## src/rtl/i2c_cmd_arbiter_pkg.sv

```systemverilog
// Shared types and constants for the I2C command arbiter.
// Contents:
//   I2C_DATA_WIDTH      byte width carried in i2c_cmd_t
//   ARB_TIMEOUT_CYCLES  default per-command timeout (optional timeout build only)
//   ARB_CNT_WIDTH       width of the timeout counter
//   arb_state_t         arbiter FSM states
//   i2c_cmd_t           one byte-level command as latched towards the byte master
package i2c_cmd_arbiter_pkg;

    localparam int unsigned I2C_DATA_WIDTH     = 8;
    localparam int unsigned ARB_TIMEOUT_CYCLES = 100000;
    localparam int unsigned ARB_CNT_WIDTH      = 32;

    typedef enum logic [1:0] {
        IDLE,
        GRANT,
        BUSY,
        RELEASE
    } arb_state_t;

    typedef struct packed {
        logic                      start;
        logic                      stop;
        logic                      read;
        logic                      write;
        logic                      ack_in;
        logic [I2C_DATA_WIDTH-1:0] din;
    } i2c_cmd_t;

endpackage

```

## src/rtl/i2c_cmd_arbiter_if.sv

```systemverilog
// Byte-master command bus between the arbiter and the single I2C byte master.
// Signals:
//   start/stop/read/write/ack_in/din  command towards the byte master
//   dout                              read byte from the byte master
//   cmd_ack                           command-done pulse from the byte master
// Modports: master (arbiter side), slave (byte master side).
interface i2c_cmd_arbiter_if
    import i2c_cmd_arbiter_pkg::*;
#(
    parameter int unsigned DATA_WIDTH = I2C_DATA_WIDTH
);
    logic                  start;
    logic                  stop;
    logic                  read;
    logic                  write;
    logic                  ack_in;
    logic [DATA_WIDTH-1:0] din;
    logic [DATA_WIDTH-1:0] dout;
    logic                  cmd_ack;

    modport master (
        output start, stop, read, write, ack_in, din,
        input  dout, cmd_ack
    );

    modport slave (
        input  start, stop, read, write, ack_in, din,
        output dout, cmd_ack
    );
endinterface

```

## src/rtl/i2c_cmd_arbiter_rr_pick.sv

```systemverilog
// Combinational round-robin picker: first set request at or after ptr,
// wrapping modulo NUM_REQ.
// Ports:
//   req      request vector
//   ptr      highest-priority index
//   gnt_c    one-hot pick (zero when no request)
//   valid_c  any request present
module i2c_rr_pick
    import i2c_cmd_arbiter_pkg::*;
#(
    parameter int unsigned NUM_REQ = 2,
    parameter int unsigned PTR_W   = $clog2(NUM_REQ)
) (
    input  logic [NUM_REQ-1:0] req,
    input  logic [PTR_W-1:0]   ptr,
    output logic [NUM_REQ-1:0] gnt_c,
    output logic               valid_c
);

    function automatic logic [PTR_W-1:0] wrap_idx(input int unsigned v);
        return PTR_W'(v % NUM_REQ);
    endfunction

    // Scan from ptr upwards; the first hit wins.
    always_comb begin
        gnt_c = '0;
        for (int unsigned i = 0; i < NUM_REQ; i++) begin
            if ((gnt_c == '0) && req[wrap_idx(32'(ptr) + i)]) begin
                gnt_c[wrap_idx(32'(ptr) + i)] = 1'b1;
            end
        end
    end

    assign valid_c = |req;

endmodule

```

## src/rtl/i2c_cmd_arbiter.sv

```systemverilog
// Round-robin arbiter sharing one I2C byte master between NUM_REQ requesters.
// A grant is locked from the first command until the requester's STOP
// command is acknowledged (or the requester drops req_i while idle).
// Ports:
//   clk_i, arstn_i          clock, async active-low reset
//   req_i / gnt_o           level request / registered one-hot grant
//   r_*_i                   per-requester command bits and write bytes
//   r_cmd_ack_o             per-requester command-done pulse (combinational)
//   r_dout_o                read byte broadcast
//   m_if                    command bus to the byte master (master modport)
//   timeout_o, err_o        timeout pulse and sticky per-requester error
// Optional: define I2C_ARB_TIMEOUT_EN to enable the per-command timeout;
// otherwise timeout_o and err_o are tied low and BUSY waits indefinitely.
// DATA_WIDTH must equal I2C_DATA_WIDTH from the package.
module i2c_cmd_arbiter
    import i2c_cmd_arbiter_pkg::*;
#(
    parameter int unsigned NUM_REQ        = 2,
    parameter int unsigned DATA_WIDTH     = I2C_DATA_WIDTH,
    parameter int unsigned TIMEOUT_CYCLES = ARB_TIMEOUT_CYCLES
) (
    input  logic                          clk_i,
    input  logic                          arstn_i,
    input  logic [NUM_REQ-1:0]            req_i,
    output logic [NUM_REQ-1:0]            gnt_o,
    input  logic [NUM_REQ-1:0]            r_start_i,
    input  logic [NUM_REQ-1:0]            r_stop_i,
    input  logic [NUM_REQ-1:0]            r_read_i,
    input  logic [NUM_REQ-1:0]            r_write_i,
    input  logic [NUM_REQ-1:0]            r_ack_in_i,
    input  logic [NUM_REQ*DATA_WIDTH-1:0] r_din_i,
    output logic [NUM_REQ-1:0]            r_cmd_ack_o,
    output logic [DATA_WIDTH-1:0]         r_dout_o,
    i2c_cmd_arbiter_if.master             m_if,
    output logic                          timeout_o,
    output logic [NUM_REQ-1:0]            err_o
);

    localparam int unsigned PTR_W = $clog2(NUM_REQ);

    // Elaboration-time parameter sanity checks.
    if (NUM_REQ < 2 || NUM_REQ > 8) begin : g_bad_num_req
        $error("i2c_cmd_arbiter: NUM_REQ must be 2..8");
    end
    if (DATA_WIDTH != I2C_DATA_WIDTH) begin : g_bad_width
        $error("i2c_cmd_arbiter: DATA_WIDTH must match I2C_DATA_WIDTH");
    end
    if (TIMEOUT_CYCLES < 2) begin : g_bad_timeout
        $error("i2c_cmd_arbiter: TIMEOUT_CYCLES must be at least 2");
    end

    arb_state_t          state_q;
    logic [PTR_W-1:0]    ptr_q;
    logic [PTR_W-1:0]    gidx_q;
    i2c_cmd_t            cmd_q;
    i2c_cmd_t            req_cmd_c;
    logic                strobe_c;
    logic [NUM_REQ-1:0]  pick_gnt_c;
    logic                pick_valid_c;

    function automatic logic [PTR_W-1:0] onehot_idx(input logic [NUM_REQ-1:0] oh);
        logic [PTR_W-1:0] idx;
        idx = '0;
        for (int unsigned i = 0; i < NUM_REQ; i++) begin
            if (oh[i]) idx = PTR_W'(i);
        end
        return idx;
    endfunction

    i2c_rr_pick #(
        .NUM_REQ (NUM_REQ),
        .PTR_W   (PTR_W)
    ) u_pick (
        .req     (req_i),
        .ptr     (ptr_q),
        .gnt_c   (pick_gnt_c),
        .valid_c (pick_valid_c)
    );

    // Command presented by the currently granted requester.
    assign req_cmd_c = '{
        start:  r_start_i[gidx_q],
        stop:   r_stop_i[gidx_q],
        read:   r_read_i[gidx_q],
        write:  r_write_i[gidx_q],
        ack_in: r_ack_in_i[gidx_q],
        din:    r_din_i[32'(gidx_q)*DATA_WIDTH +: DATA_WIDTH]
    };
    // A standalone stop is a valid command; start alone is not.
    assign strobe_c = req_cmd_c.read | req_cmd_c.write | req_cmd_c.stop;

`ifdef I2C_ARB_TIMEOUT_EN
    logic [ARB_CNT_WIDTH-1:0] cnt_q;
`endif

    // Arbiter FSM with registered grant and command outputs.
    always_ff @(posedge clk_i or negedge arstn_i) begin
        if (!arstn_i) begin
            state_q   <= IDLE;
            gnt_o     <= '0;
            ptr_q     <= '0;
            gidx_q    <= '0;
            cmd_q     <= '0;
`ifdef I2C_ARB_TIMEOUT_EN
            cnt_q     <= '0;
            timeout_o <= 1'b0;
            err_o     <= '0;
`endif
        end else begin
`ifdef I2C_ARB_TIMEOUT_EN
            timeout_o <= 1'b0;
`endif
            case (state_q)
                IDLE: begin
                    if (pick_valid_c) begin
                        gnt_o   <= pick_gnt_c;
                        gidx_q  <= onehot_idx(pick_gnt_c);
                        state_q <= GRANT;
`ifdef I2C_ARB_TIMEOUT_EN
                        err_o   <= err_o & ~pick_gnt_c;
`endif
                    end
                end
                GRANT: begin
                    if (strobe_c) begin
                        cmd_q   <= req_cmd_c;
                        state_q <= BUSY;
`ifdef I2C_ARB_TIMEOUT_EN
                        cnt_q   <= '0;
`endif
                    end else if (!req_i[gidx_q]) begin
                        gnt_o   <= '0;
                        state_q <= RELEASE;
                    end
                end
                BUSY: begin
                    // An ack on the expiry cycle wins over the timeout.
                    if (m_if.cmd_ack) begin
                        cmd_q <= '0;
                        if (cmd_q.stop) begin
                            gnt_o   <= '0;
                            state_q <= RELEASE;
                        end else begin
                            state_q <= GRANT;
                        end
                    end
`ifdef I2C_ARB_TIMEOUT_EN
                    else if (cnt_q == ARB_CNT_WIDTH'(TIMEOUT_CYCLES - 1)) begin
                        timeout_o     <= 1'b1;
                        err_o[gidx_q] <= 1'b1;
                        cmd_q         <= '0;
                        gnt_o         <= '0;
                        state_q       <= RELEASE;
                    end else begin
                        cnt_q <= cnt_q + ARB_CNT_WIDTH'(1);
                    end
`endif
                end
                RELEASE: begin
                    // Last-served requester becomes lowest priority.
                    ptr_q   <= (gidx_q == PTR_W'(NUM_REQ - 1)) ? '0 : gidx_q + PTR_W'(1);
                    state_q <= IDLE;
                end
                default: state_q <= IDLE;
            endcase
        end
    end

`ifndef I2C_ARB_TIMEOUT_EN
    assign timeout_o = 1'b0;
    assign err_o     = '0;
`endif

    assign m_if.start  = cmd_q.start;
    assign m_if.stop   = cmd_q.stop;
    assign m_if.read   = cmd_q.read;
    assign m_if.write  = cmd_q.write;
    assign m_if.ack_in = cmd_q.ack_in;
    assign m_if.din    = cmd_q.din;

    assign r_cmd_ack_o = gnt_o & {NUM_REQ{m_if.cmd_ack && (state_q == BUSY)}};
    assign r_dout_o    = m_if.dout;

endmodule

```

## src/flat_wrapper.sv

```systemverilog
// flat-port wrapper written by rule: the top's interface ports become plain ports
module i2c_cmd_arbiter_flat import i2c_cmd_arbiter_pkg::*;
#(
    parameter int unsigned NUM_REQ        = 2,
    parameter int unsigned DATA_WIDTH     = I2C_DATA_WIDTH,
    parameter int unsigned TIMEOUT_CYCLES = ARB_TIMEOUT_CYCLES
)
  (clk_i, arstn_i, req_i, gnt_o, r_start_i, r_stop_i, r_read_i, r_write_i, r_ack_in_i, r_din_i, r_cmd_ack_o, r_dout_o, timeout_o, err_o, m_if_start, m_if_stop, m_if_read, m_if_write, m_if_ack_in, m_if_din, m_if_dout, m_if_cmd_ack);
  i2c_cmd_arbiter_if #(.DATA_WIDTH(DATA_WIDTH)) m_if_i ();
  input  logic clk_i;
  input  logic arstn_i;
  input  logic [NUM_REQ-1:0] req_i;
  output logic [NUM_REQ-1:0] gnt_o;
  input  logic [NUM_REQ-1:0] r_start_i;
  input  logic [NUM_REQ-1:0] r_stop_i;
  input  logic [NUM_REQ-1:0] r_read_i;
  input  logic [NUM_REQ-1:0] r_write_i;
  input  logic [NUM_REQ-1:0] r_ack_in_i;
  input  logic [NUM_REQ*DATA_WIDTH-1:0] r_din_i;
  output logic [NUM_REQ-1:0] r_cmd_ack_o;
  output logic [DATA_WIDTH-1:0] r_dout_o;
  output logic timeout_o;
  output logic [NUM_REQ-1:0] err_o;
  output wire logic [$bits(m_if_i.start)-1:0] m_if_start;
  output wire logic [$bits(m_if_i.stop)-1:0] m_if_stop;
  output wire logic [$bits(m_if_i.read)-1:0] m_if_read;
  output wire logic [$bits(m_if_i.write)-1:0] m_if_write;
  output wire logic [$bits(m_if_i.ack_in)-1:0] m_if_ack_in;
  output wire logic [$bits(m_if_i.din)-1:0] m_if_din;
  input wire logic [$bits(m_if_i.dout)-1:0] m_if_dout;
  input wire logic [$bits(m_if_i.cmd_ack)-1:0] m_if_cmd_ack;
  assign m_if_start = m_if_i.start;
  assign m_if_stop = m_if_i.stop;
  assign m_if_read = m_if_i.read;
  assign m_if_write = m_if_i.write;
  assign m_if_ack_in = m_if_i.ack_in;
  assign m_if_din = m_if_i.din;
  assign m_if_i.dout = m_if_dout;
  assign m_if_i.cmd_ack = m_if_cmd_ack;
  i2c_cmd_arbiter #(.NUM_REQ(NUM_REQ), .DATA_WIDTH(DATA_WIDTH), .TIMEOUT_CYCLES(TIMEOUT_CYCLES)) u_core (.clk_i(clk_i), .arstn_i(arstn_i), .req_i(req_i), .gnt_o(gnt_o), .r_start_i(r_start_i), .r_stop_i(r_stop_i), .r_read_i(r_read_i), .r_write_i(r_write_i), .r_ack_in_i(r_ack_in_i), .r_din_i(r_din_i), .r_cmd_ack_o(r_cmd_ack_o), .r_dout_o(r_dout_o), .m_if(m_if_i), .timeout_o(timeout_o), .err_o(err_o));
endmodule
```

## config.mk

```make
export PLATFORM = asap7
export DESIGN_NAME = i2c_cmd_arbiter_flat
export DESIGN_NICKNAME = d
export VERILOG_FILES = /design/src/rtl/i2c_cmd_arbiter_pkg.sv /design/src/rtl/i2c_cmd_arbiter_if.sv /design/src/rtl/i2c_cmd_arbiter_rr_pick.sv /design/src/rtl/i2c_cmd_arbiter.sv /design/src/flat_wrapper.sv
export SDC_FILE = /design/constraint.sdc
export NUM_CORES = 1
export LEC_CHECK = 0
export ABC_AREA = 1
export BUFFER_PORTS_ARGS = -buffer_cell BUFx2_ASAP7_75t_R
export CAP_MARGIN = 40
export CORE_MARGIN = 1
export CORE_UTILIZATION = 30
export CORNER = WC
export CTS_CLUSTER_SIZE = 25
export DETAILED_ROUTE_END_ITERATION = 10
export PLACE_DENSITY = 0.64
export SYNTH_ARGS = -nofsm -noshare
export SYNTH_HDL_FRONTEND = slang
export SYNTH_SLANG_ARGS = --single-unit
```

## constraint.sdc

```tcl
# times in ps, capacitances in fF
create_clock -name clk_i -period 502 [get_ports clk_i]
set_clock_uncertainty 5 [all_clocks]
set_input_delay 25.1 -clock clk_i [delete_from_list [all_inputs] [get_ports clk_i]]
set_output_delay 25.1 -clock clk_i [all_outputs]
set_load 5 [all_outputs]
```

==> results of run 1 <==
## placed cells by master (no fill, tap or decap), types with 4 or more instances in the layout
| cell type | n |
|---|---|
| AOI21x1_ASAP7_75t_R | 4 |
| DFFASRHQNx1_ASAP7_75t_R | 19 |
| OAI21x1_ASAP7_75t_R | 22 |
| OA21x2_ASAP7_75t_R | 22 |
| NAND2x1_ASAP7_75t_R | 22 |
| TIEHIx1_ASAP7_75t_R | 19 |
| NAND3x1_ASAP7_75t_R | 10 |
| NOR2x1_ASAP7_75t_R | 10 |
| NAND2x2_ASAP7_75t_R | 11 |
| BUFx2_ASAP7_75t_R | 66 |
| INVx1_ASAP7_75t_R | 27 |
## synthesized netlist by cell type
master                    n
INVx1_ASAP7_75t_R        27
NAND2x1_ASAP7_75t_R      22
OA21x2_ASAP7_75t_R       22
OAI21x1_ASAP7_75t_R      22
DFFASRHQNx1_ASAP7_75t_R  19
BUFx2_ASAP7_75t_R        13
NAND2x2_ASAP7_75t_R      11
NAND3x1_ASAP7_75t_R      10
NOR2x1_ASAP7_75t_R       10
AOI21x1_ASAP7_75t_R       4
AND2x2_ASAP7_75t_R        3
BUFx3_ASAP7_75t_R         3
INVx2_ASAP7_75t_R         3
AND3x1_ASAP7_75t_R        2
AO21x1_ASAP7_75t_R        2
BUFx12f_ASAP7_75t_R       2
NOR2x2_ASAP7_75t_R        2
OR3x1_ASAP7_75t_R         2
BUFx6f_ASAP7_75t_R        1
OAI22x1_ASAP7_75t_R       1
OR4x1_ASAP7_75t_R         1
TIEHIx1_ASAP7_75t_R       1
TIELOx1_ASAP7_75t_R       1
## registers in the layout (all words and copies together), names as in the netlist
signal,flops
u_core.m_if.din,8
u_core.gnt_o,2
u_core.state_q,2
u_core.gidx_q,1
u_core.m_if.ack_in,1
u_core.m_if.read,1
u_core.m_if.start,1
u_core.m_if.stop,1
u_core.m_if.write,1
u_core.ptr_q,1
## worst paths after layout
path / start / end / cells past startpoint
setup / recovery: u_core.state_q[1] / u_core.m_if.din[6] / 6
hold / removal: r_din_i[5] / u_core.m_if.din[5] / 4
setup reg to reg: u_core.state_q[1] / u_core.m_if.din[6] / 6
hold reg to reg: u_core.m_if.stop / u_core.m_if.stop / 1
max in group asynchronous: arstn_i / u_core.gnt_o[1] / 3
min in group asynchronous: arstn_i / u_core.m_if.write / 3
## layout make-up
class                   instances  area (um^2)  area share (%)
multi-input cells             114         12.6            43.3
inverters                      30         1.36            4.66
clock buffers                   4        0.423            1.45
flip-flops and latches         19         7.20            24.7
repair buffers                 64         4.68            16.1
well taps                      64         1.87            6.41
tie cells                      22        0.962            3.31
## cells by family (layout without fill, tap and decap cells)
| family | count (synthesis) | in the layout | synth area share (%) |
|---|---|---|---|
| AND/OR/NAND/NOR | 63 | 63 | 30.3 |
| other | 2 | 22 | 0.378 |
| flip-flops | 19 | 19 | 31.1 |
| buffers and inverters | 49 | 98 | 14.0 |
| AO/OA/AOI/OAI | 51 | 51 | 24.2 |
## critical path, delay by kind of cell (launching register included)
kind | cells | cell delay, ps
AOI/OAI and AO/OA | 2 | 144
buffers and inverters | 2 | 71
DFF | 1 | 125
and+or+nand+nor | 2 | 76
## routing by layer
layer | global-route usage (%) | up-vias | share of wire (%)
M6 | 0.0573 | 0 | 0
M5 | 1.74 | 2 | 4.6
M3 | 10.3 | 82 | 47
M7 | 0 | - | 0
M2 | 11.1 | 936 | 36
M4 | 2.53 | 42 | 13
M1 | - | 684 | -
## report_power, final
group          internal [uW]  switching, uW  total, uW
logic                   86.1            137        223
clock network           11.3           11.2       22.6
registers               58.3           10.0       68.4
## through the flow
step           power (uW)  setup slack [ps]
2_1_floorplan         271               126
6_report              314              47.5
3_5_place_dp          293              53.5
3_3_place_gp          291              58.3
4_1_cts               316              45.5
5_1_grt               329              24.4
## what timing repair did
action / CTS / global route
endpoints found under the hold margin: 27 / 1
hold buffers: 10 / 1
setup buffers: 0 / 0
==> out/metrics.cfg, run 1 <==
[sta]
rsz0062_at_grt=false
tightest_hold_margin_ps=1.80
period_needed_ps=455
timing.max_slew.rel_slack_pct=34.4
tightest_slew_ps=210
fmaxAchievable_mhz=2200
timing.final.hold_violations=0
timing_max_transition_violations_final=0
setup_viol=0
final.period_utilization_pct=90.5
timing.setup.tns_ps=0

[setup_path]
regToRegSetupSlack_ps=47
critPathLaunchType=flip-flop
crit_path_end_kind=flip-flop
endpoint_required_time_on_the_critical_path_ps=538
critical_path_class=reg -> reg
cpPeakStageDelay_ps=125
worst-path-max-fanout=12
cp.arrival_ps=491
cpMaxStageDelayCell=DFFASRHQNx1_ASAP7_75t_R
path_cells=INVx2 > NOR2x2 > INVx1 > AOI21x1 > OAI21x1 > NAND2x2

[final_layout]
area_delta_synth_final_pct=25.8
layout.core_utilization_pct=38.5
layout.nets=293
insertedDiodeCount=0
fillCellCount=386
stdcell_area_um2=29.1
post_layout_nonfiller_instances=317
post_route_cells_drive_above_1_share_pct=43.1

[floorplan]
row_count=32
io_pins=67
die_height_um=10.8
effective_utilization_at_floorplan_pct=30.6
design.die.area_um2=116
die_width_um=10.8
placeableCoreArea_um2=75.6

[flow_run]
drv_cap=0

[global_route]
grt_pass1_wl_um=784
grt_overflow=0
number_of_global_route_vias_before_repair=1740
grt_max_degree=20
globalRouteTotalUtil_pct=5.25

[clock_network]
cts.root.buffer_cell=BUFx2_ASAP7_75t_R
post_cts_resized=0
clock-sinks=19
clock_latency_ps=69
tritoncts=built
cts_max_path_buffers=2
inserted_clock_buffers=3
worst_setup_hold_path_clk_slew_ps=55
h-tree-depth=1

[detailed_routing]
m3WireLength_um=221
viasPerCell=5.51
drcViolationCount=0
routed-wl-m4_um=60
detailedRoute.firstPassIterationCount=4
ant_nets=0
average_wire_per_standard_cell_um=1.50
dr_total_vias=1746
drt-total-wl_um=474
initial_drt_markers=19
route.layer.m2.wl_um=170

[yosys]
synth_area_leaders=DFFASRHQNx1_ASAP7_75t_R, OAI21x1_ASAP7_75t_R, OA21x2_ASAP7_75t_R
synth_top_cell_by_area=DFFASRHQNx1_ASAP7_75t_R
synth.ff_latch_count=19
netlist_instances=184
syn_area_um2=23.1
synth-seq-area-share_pct=31.1
synth.distinct_cells=23
netlist.area_leader.share_pct=31.1
syn_area_per_cell_um2=0.126
yosys_warnings=1

[placed_design]
post-place-cells=302
detailed_place.area_um2=27.9
gp_routability_congestion=0.507
dp.final_hpwl_um=385
io_buf_count=47

[min_path]
timing.hold.worst.class=in -> reg

[pwr]
cellPowerDensity_mw_per_mm2=10800
ir_worst_vdd_uv=2310
power_leakage_uw=0.259

[outcome]
outcome=completed

Power figures use the tool's default switching activity.
==> inputs of run 2 (changes only) <==
HOLD_SLACK_MARGIN = 12.0   (was not set)
==> run 2 against run 1 <==
  * Non-clock buffer count grew 8
  * Die area is the same
  * Routed wire length grew 1.1%
  * Sequential power is essentially flat
  * Critical endpoint unchanged
  * Maximum frequency grew 0.27%
  * Critical path depth is the same
==> out/metrics.cfg, run 2 (same netlist as run 1, synthesis figures left out) <==
[pwr]
switching_share_pct=50.1  ; -0.22 points
power_leakage_uw=0.267  ; +3.0%
power_frac_seq_pct=21.7  ; about the same
clk_pwr_share_pct=7.2  ; about the same
internal-power_uw=157  ; +1.1%
comb_power_share_pct=71.2  ; +0.2 points
cellPowerDensity_mw_per_mm2=10600  ; -1.4%
netSwitchingPower_uw=158  ; +0.17%
ir_worst_vdd_uv=2310  ; about the same

[final_layout]
area_delta_synth_final_pct=28.3
layout.cells.most_common=BUFx2_ASAP7_75t_R
post_route_cells_drive_above_1_share_pct=44.8  ; +1.7 points
layout.nets=301  ; +2.7%
flip_flop_count_of_the_largest_register_all_copies_and_words_added=8  ; unchanged
insertedDiodeCount=0  ; unchanged
fillCellCount=385  ; -0.26%
layout.cells.most_common_list=BUFx2_ASAP7_75t_R, INVx1_ASAP7_75t_R, NAND2x1_ASAP7_75t_R, OA21x2_ASAP7_75t_R, OAI21x1_ASAP7_75t_R

[sta]
tightest_slew_ps=211  ; +1.02 ps
finalWorstSetupSlack_ps=48.7  ; +1.21 ps
fmaxAchievable_mhz=2210  ; +0.27%
setup_viol=0  ; unchanged
rsz0062_at_grt=false
timing_max_transition_violations_final=0  ; unchanged
timing.max_slew.rel_slack_pct=34.1  ; -0.32 points
timing.setup.tns_ps=0  ; unchanged
period_needed_ps=453  ; -1.21 ps
tightest_hold_margin_ps=14.2  ; +12.4 ps
timing.final.hold_violations=0  ; unchanged
final.period_utilization_pct=90.3  ; -0.24 points

[detailed_routing]
drcViolationCount=0  ; unchanged
viasPerCell=5.42  ; -1.6%
dr_total_vias=1761  ; +0.86%
initial_drt_markers=19  ; unchanged
ant_nets=0  ; unchanged
detailedRoute.firstPassIterationCount=4  ; unchanged
average_wire_per_standard_cell_um=1.47  ; -1.4%
drt-total-wl_um=479  ; +1.1%

[setup_path]
crit-reg2reg-launch=u_core.state_q[1]
crit_path_leading_delay_family=compound AO/OA/AOI/OAI gates
critical_path_buf_inv_count=2  ; unchanged
critPathLaunchType=flip-flop
cpMaxStageDelayCell=DFFASRHQNx1_ASAP7_75t_R
worst-path-max-fanout=12  ; unchanged
critical_path_class=reg -> reg
critical_path.startpoint=u_core.state_q[1]
crit_path_end_kind=flip-flop
path_depth=6  ; unchanged
cpPeakStageDelay_ps=125  ; about the same
endpoint_required_time_on_the_critical_path_ps=538  ; about the same
worst_r2r_path_depth=6  ; unchanged
cp.arrival_ps=490  ; about the same
path_cells=INVx2 > NOR2x2 > INVx1 > AOI21x1 > OAI21x1 > NAND2x2

[outcome]
outcome=completed

[placed_design]
io_buf_count=47  ; unchanged
gp_routability_congestion=0.507  ; unchanged
dp.final_hpwl_um=385  ; unchanged
pre_cts_slack_ps=53.5  ; unchanged

[global_route]
globalRouteTotalUtil_pct=5.36  ; +0.11 points
grt_max_degree=20  ; unchanged
number_of_global_route_vias_before_repair=1780  ; +2.3%
grt_pass1_wl_um=800  ; +2.0%
grt_overflow=0  ; unchanged

[floorplan]
die_width_um=10.8  ; unchanged
design.die.area_um2=116  ; unchanged
io_pins=67  ; unchanged
placeableCoreArea_um2=75.6  ; unchanged
row_count=32  ; unchanged
die_height_um=10.8  ; unchanged
effective_utilization_at_floorplan_pct=30.6  ; unchanged

[clock_network]
worst_setup_hold_path_clk_slew_ps=55  ; about the same
inserted_clock_buffers=3  ; unchanged
clock_latency_ps=69  ; about the same
tritoncts=built
cts_setup_buffers=0  ; unchanged
cts.root.buffer_cell=BUFx2_ASAP7_75t_R
h-tree-depth=1  ; unchanged
clock-sinks=19  ; unchanged
cts_max_path_buffers=2  ; unchanged
post_cts_resized=0  ; unchanged

[min_path]
holdPathStages=5  ; +1
timing.hold.worst.start=req_i[1]
timing.hold.worst.class=in -> reg

[flow_run]
drv_cap=0  ; unchanged

## run 2: cell count changes in the layout (fill, tap and decap cells not counted)
| cell | delta |
|---|---|
| BUFx2_ASAP7_75t_R | +8 |
## run 2: per-layer routing
layer | up-vias | GRT usage (%) | routed length [um]
M1 | 700 | - | -
M5 | 2 | 1.74 | 22
M4 | 41 | 2.32 | 59
M7 | - | 0 | 0
M2 | 929 | 11.3 | 170
M3 | 89 | 10.7 | 226
M6 | 0 | 0.0573 | 0
## run 2: metrics by stage
stage / instances / power [uW] / area [um^2] / util, %
2_1_floorplan: 204 / 271 / 24.0 / -
5_1_grt: 325 / 332 / 29.7 / 39.3
3_3_place_gp: 302 / 291 / 27.9 / 36.9
6_report: 325 / 316 / 29.7 / 39.3
3_5_place_dp: 302 / 293 / 27.9 / 36.9
4_1_cts: 325 / 319 / 29.7 / 39.3
## run 2: power groups by stage
stage	clock [uW]	combinational, uW	sequential [uW]
global placement	0	222	69.5
floorplan	0	201	69.7
finish	22.6	225	68.4
CTS	23.0	227	68.5
global route	24.1	238	69.6
detailed placement	0	223	69.8
## run 2: final timing paths
| kind | end | slack [ps] |
|---|---|---|
| worst max-delay path | u_core.m_if.din[6] | 49 |
| worst min-delay path | u_core.gnt_o[0] | 14 |
| worst max register to register | u_core.m_if.din[6] | 49 |
| worst min register to register | u_core.m_if.stop | 76 |
| max in group asynchronous | u_core.gnt_o[0] | 423 |
| min in group asynchronous | u_core.m_if.start | 29 |
## run 2: cell type report
cell class / count / area, um^2 / share of cell area [%]
Inverter: 30 / 1.36 / 4.57
Timing Repair Buffer: 72 / 5.26 / 17.7
Multi-Input combinational cell: 114 / 12.6 / 42.5
Sequential cell: 19 / 7.20 / 24.3
Tap cell: 64 / 1.87 / 6.29
Clock buffer: 4 / 0.423 / 1.42
Tie cell: 22 / 0.962 / 3.24
## run 2: worst min-delay path: cells and delay by family
kind	cells	cell delay (ps)
buffers and inverters	2	41
AOI/OAI and AO/OA	2	28
and+or+nand+nor	1	25
## run 2: repair_timing
item | CTS | global route
hold endpoints to repair | 33 | 0
endpoints found under the setup margin | 0 | 0
hold buffers | 19 | 0
==> inputs of run 3 (changes only) <==
BUFFER_PORTS_ARGS = -buffer_cell BUFx4_ASAP7_75t_R   (was -buffer_cell BUFx2_ASAP7_75t_R)
==> run 3 against run 2 <==
  * Routed wire length increased by 2.7%
  * Sequential share of layout area shrank 0.81 points
  * Non-clock buffer count fell by 5
  * Critical path depth rose by 2
  * Die area unchanged
  * Maximum frequency shrank 1.6%
  * Total power increased by 2.8%
  * Largest power group unchanged
==> out/metrics.cfg, run 3 (same netlist as run 1, synthesis figures left out) <==
[floorplan]
die_width_um=10.8  ; unchanged
die_height_um=10.8  ; unchanged
design.die.area_um2=116  ; unchanged
io_pins=67  ; unchanged
effective_utilization_at_floorplan_pct=30.6  ; unchanged
placeableCoreArea_um2=75.6  ; unchanged
row_count=32  ; unchanged

[pwr]
ir_worst_vdd_uv=2310  ; -0.21%
cellPowerDensity_mw_per_mm2=10600  ; -0.60%
total_power_uw=325  ; +2.8%
power_leakage_uw=0.303  ; +13%

[global_route]
globalRouteTotalUtil_pct=5.40  ; +0.044 points
number_of_global_route_vias_before_repair=1694  ; -4.8%
grt_max_degree=20  ; unchanged
grt_overflow=0  ; unchanged
grt.busiest_layer=M2
globalRoutem2Util_pct=11.9  ; +0.59 points
globalRoutem4Util_pct=2.17  ; -0.14 points
grt_pass1_wl_um=799  ; -0.13%
global_route_m3_usage_pct=10.5  ; -0.25 points

[sta]
tightest_slew_ps=216  ; +5.06 ps
tightest_hold_margin_ps=12.8  ; -1.35 ps
timing_max_transition_violations_final=0  ; unchanged
setup_viol=0  ; unchanged
timing.max_slew.rel_slack_pct=32.5  ; -1.6 points
final.period_utilization_pct=91.8  ; +1.5 points
timing.final.hold_violations=0  ; unchanged
rsz0062_at_grt=false
period_needed_ps=461  ; +7.38 ps
fmaxAchievable_mhz=2170  ; -1.6%
timing.setup.tns_ps=0  ; unchanged

[flow_run]
drv_cap=0  ; unchanged

[placed_design]
dp.final_hpwl_um=402  ; +4.4%
gp_routability_congestion=0.508  ; +0.14%
detailed_place.area_um2=29.3  ; +5.0%
io_buf_count=47  ; unchanged

[clock_network]
inserted_clock_buffers=3  ; unchanged
h-tree-depth=1  ; unchanged
clock_latency_ps=70  ; about the same
cts_setup_buffers=0  ; unchanged
tritoncts=built
cts.root.buffer_cell=BUFx2_ASAP7_75t_R
worst_setup_hold_path_clk_slew_ps=57  ; +3 ps
cts_max_path_buffers=2  ; unchanged
clock-sinks=19  ; unchanged

[final_layout]
layout.nets=296  ; -1.7%
flip_flop_count_of_the_largest_register_all_copies_and_words_added=8  ; unchanged
layout.core_utilization_pct=40.6  ; +1.4 points
post_route_cells_drive_above_1_share_pct=43.8  ; -1.1 points
layout.cells.most_common=BUFx4_ASAP7_75t_R
fillCellCount=401  ; +4.2%
stdcell_area_um2=30.7  ; +3.4%
area_delta_synth_final_pct=32.7
insertedDiodeCount=0  ; unchanged
seq_area_um2=7.20  ; unchanged
multi_input_gate_area_in_the_final_layout_um2=12.6  ; unchanged
layout.cells.most_common_list=BUFx4_ASAP7_75t_R, INVx1_ASAP7_75t_R, NAND2x1_ASAP7_75t_R, OA21x2_ASAP7_75t_R, OAI21x1_ASAP7_75t_R

[detailed_routing]
drcViolationCount=0  ; unchanged
drt-total-wl_um=492  ; +2.7%
viasPerCell=5.50  ; +1.5%
dr_total_vias=1760  ; -0.057%
ant_nets=0  ; unchanged
average_wire_per_standard_cell_um=1.54  ; +4.3%
initial_drt_markers=16  ; -3
detailedRoute.firstPassIterationCount=2  ; -2

[min_path]
timing.hold.worst.class=in -> reg

[outcome]
outcome=completed

[setup_path]
endpoint_required_time_on_the_critical_path_ps=539  ; about the same
critPathLaunchType=flip-flop
cp.arrival_ps=497  ; +8 ps
crit_path_end_kind=flip-flop
regToRegSetupSlack_ps=41  ; -7 ps
worst-path-max-fanout=13  ; +1
critical_path_class=reg -> reg

run 3: cell types whose count changed in the layout (fill, tap and decap cells not counted):
cell               previous run  this run
BUFx2_ASAP7_75t_R            74        21
BUFx3_ASAP7_75t_R             1         2
BUFx4_ASAP7_75t_R             0        47
run 3: layer usage:
metal  wire length (um)  part of all wire [%]
M2                  181                    37
M3                  227                    46
M4                   59                    12
M5                   24                   4.9
M6                    0                     0
M7                    0                     0
run 3: layout make-up:
type                    count  area share (%)
repair buffers             67            20.5
tie cells                  22            3.13
flip-flops and latches     19            23.5
well taps                  64            6.08
multi-input cells         114            41.1
inverters                  30            4.42
clock buffers               4            1.38
run 3: final timing paths:
path,startpoint,cells after the start,end
worst max-delay path,u_core.gidx_q,8,u_core.m_if.ack_in
worst max register to register,u_core.gidx_q,8,u_core.m_if.ack_in
max in group asynchronous,arstn_i,3,u_core.gnt_o[0]
worst min-delay path,r_read_i[0],5,u_core.m_if.read
worst min register to register,u_core.m_if.stop,1,u_core.m_if.stop
min in group asynchronous,arstn_i,3,u_core.m_if.write
run 3: what timing repair did:
item	CTS	global route
hold buffers	10	4
resized for setup	0	0
setup endpoints to repair	0	0
hold endpoints to repair	27	4
run 3: power breakdown:
part / leakage (uW) / internal (uW) / total (uW) / switching [uW]
Combinational: 0.253 / 96.3 / 233 / 137
Sequential: 0.0431 / 58.3 / 68.7 / 10.3
Clock: 0.00707 / 11.4 / 22.9 / 11.6
run 3: metrics by stage:
stage	cells	setup slack, ps
detailed placement	302	50.3
global route	320	24.4
global placement	302	60.5
floorplan	204	126
finish	320	41.3
CTS	316	41.5
run 3: critical path, stage by stage (launching register included):
cell	delay, ps
DFFASRHQNx1_ASAP7_75t_R	111
BUFx3_ASAP7_75t_R	62
NAND2x1_ASAP7_75t_R	30
OA21x2_ASAP7_75t_R	43
INVx1_ASAP7_75t_R	24
OAI21x1_ASAP7_75t_R	35
BUFx3_ASAP7_75t_R	64
NAND3x1_ASAP7_75t_R	33
NAND2x2_ASAP7_75t_R	22
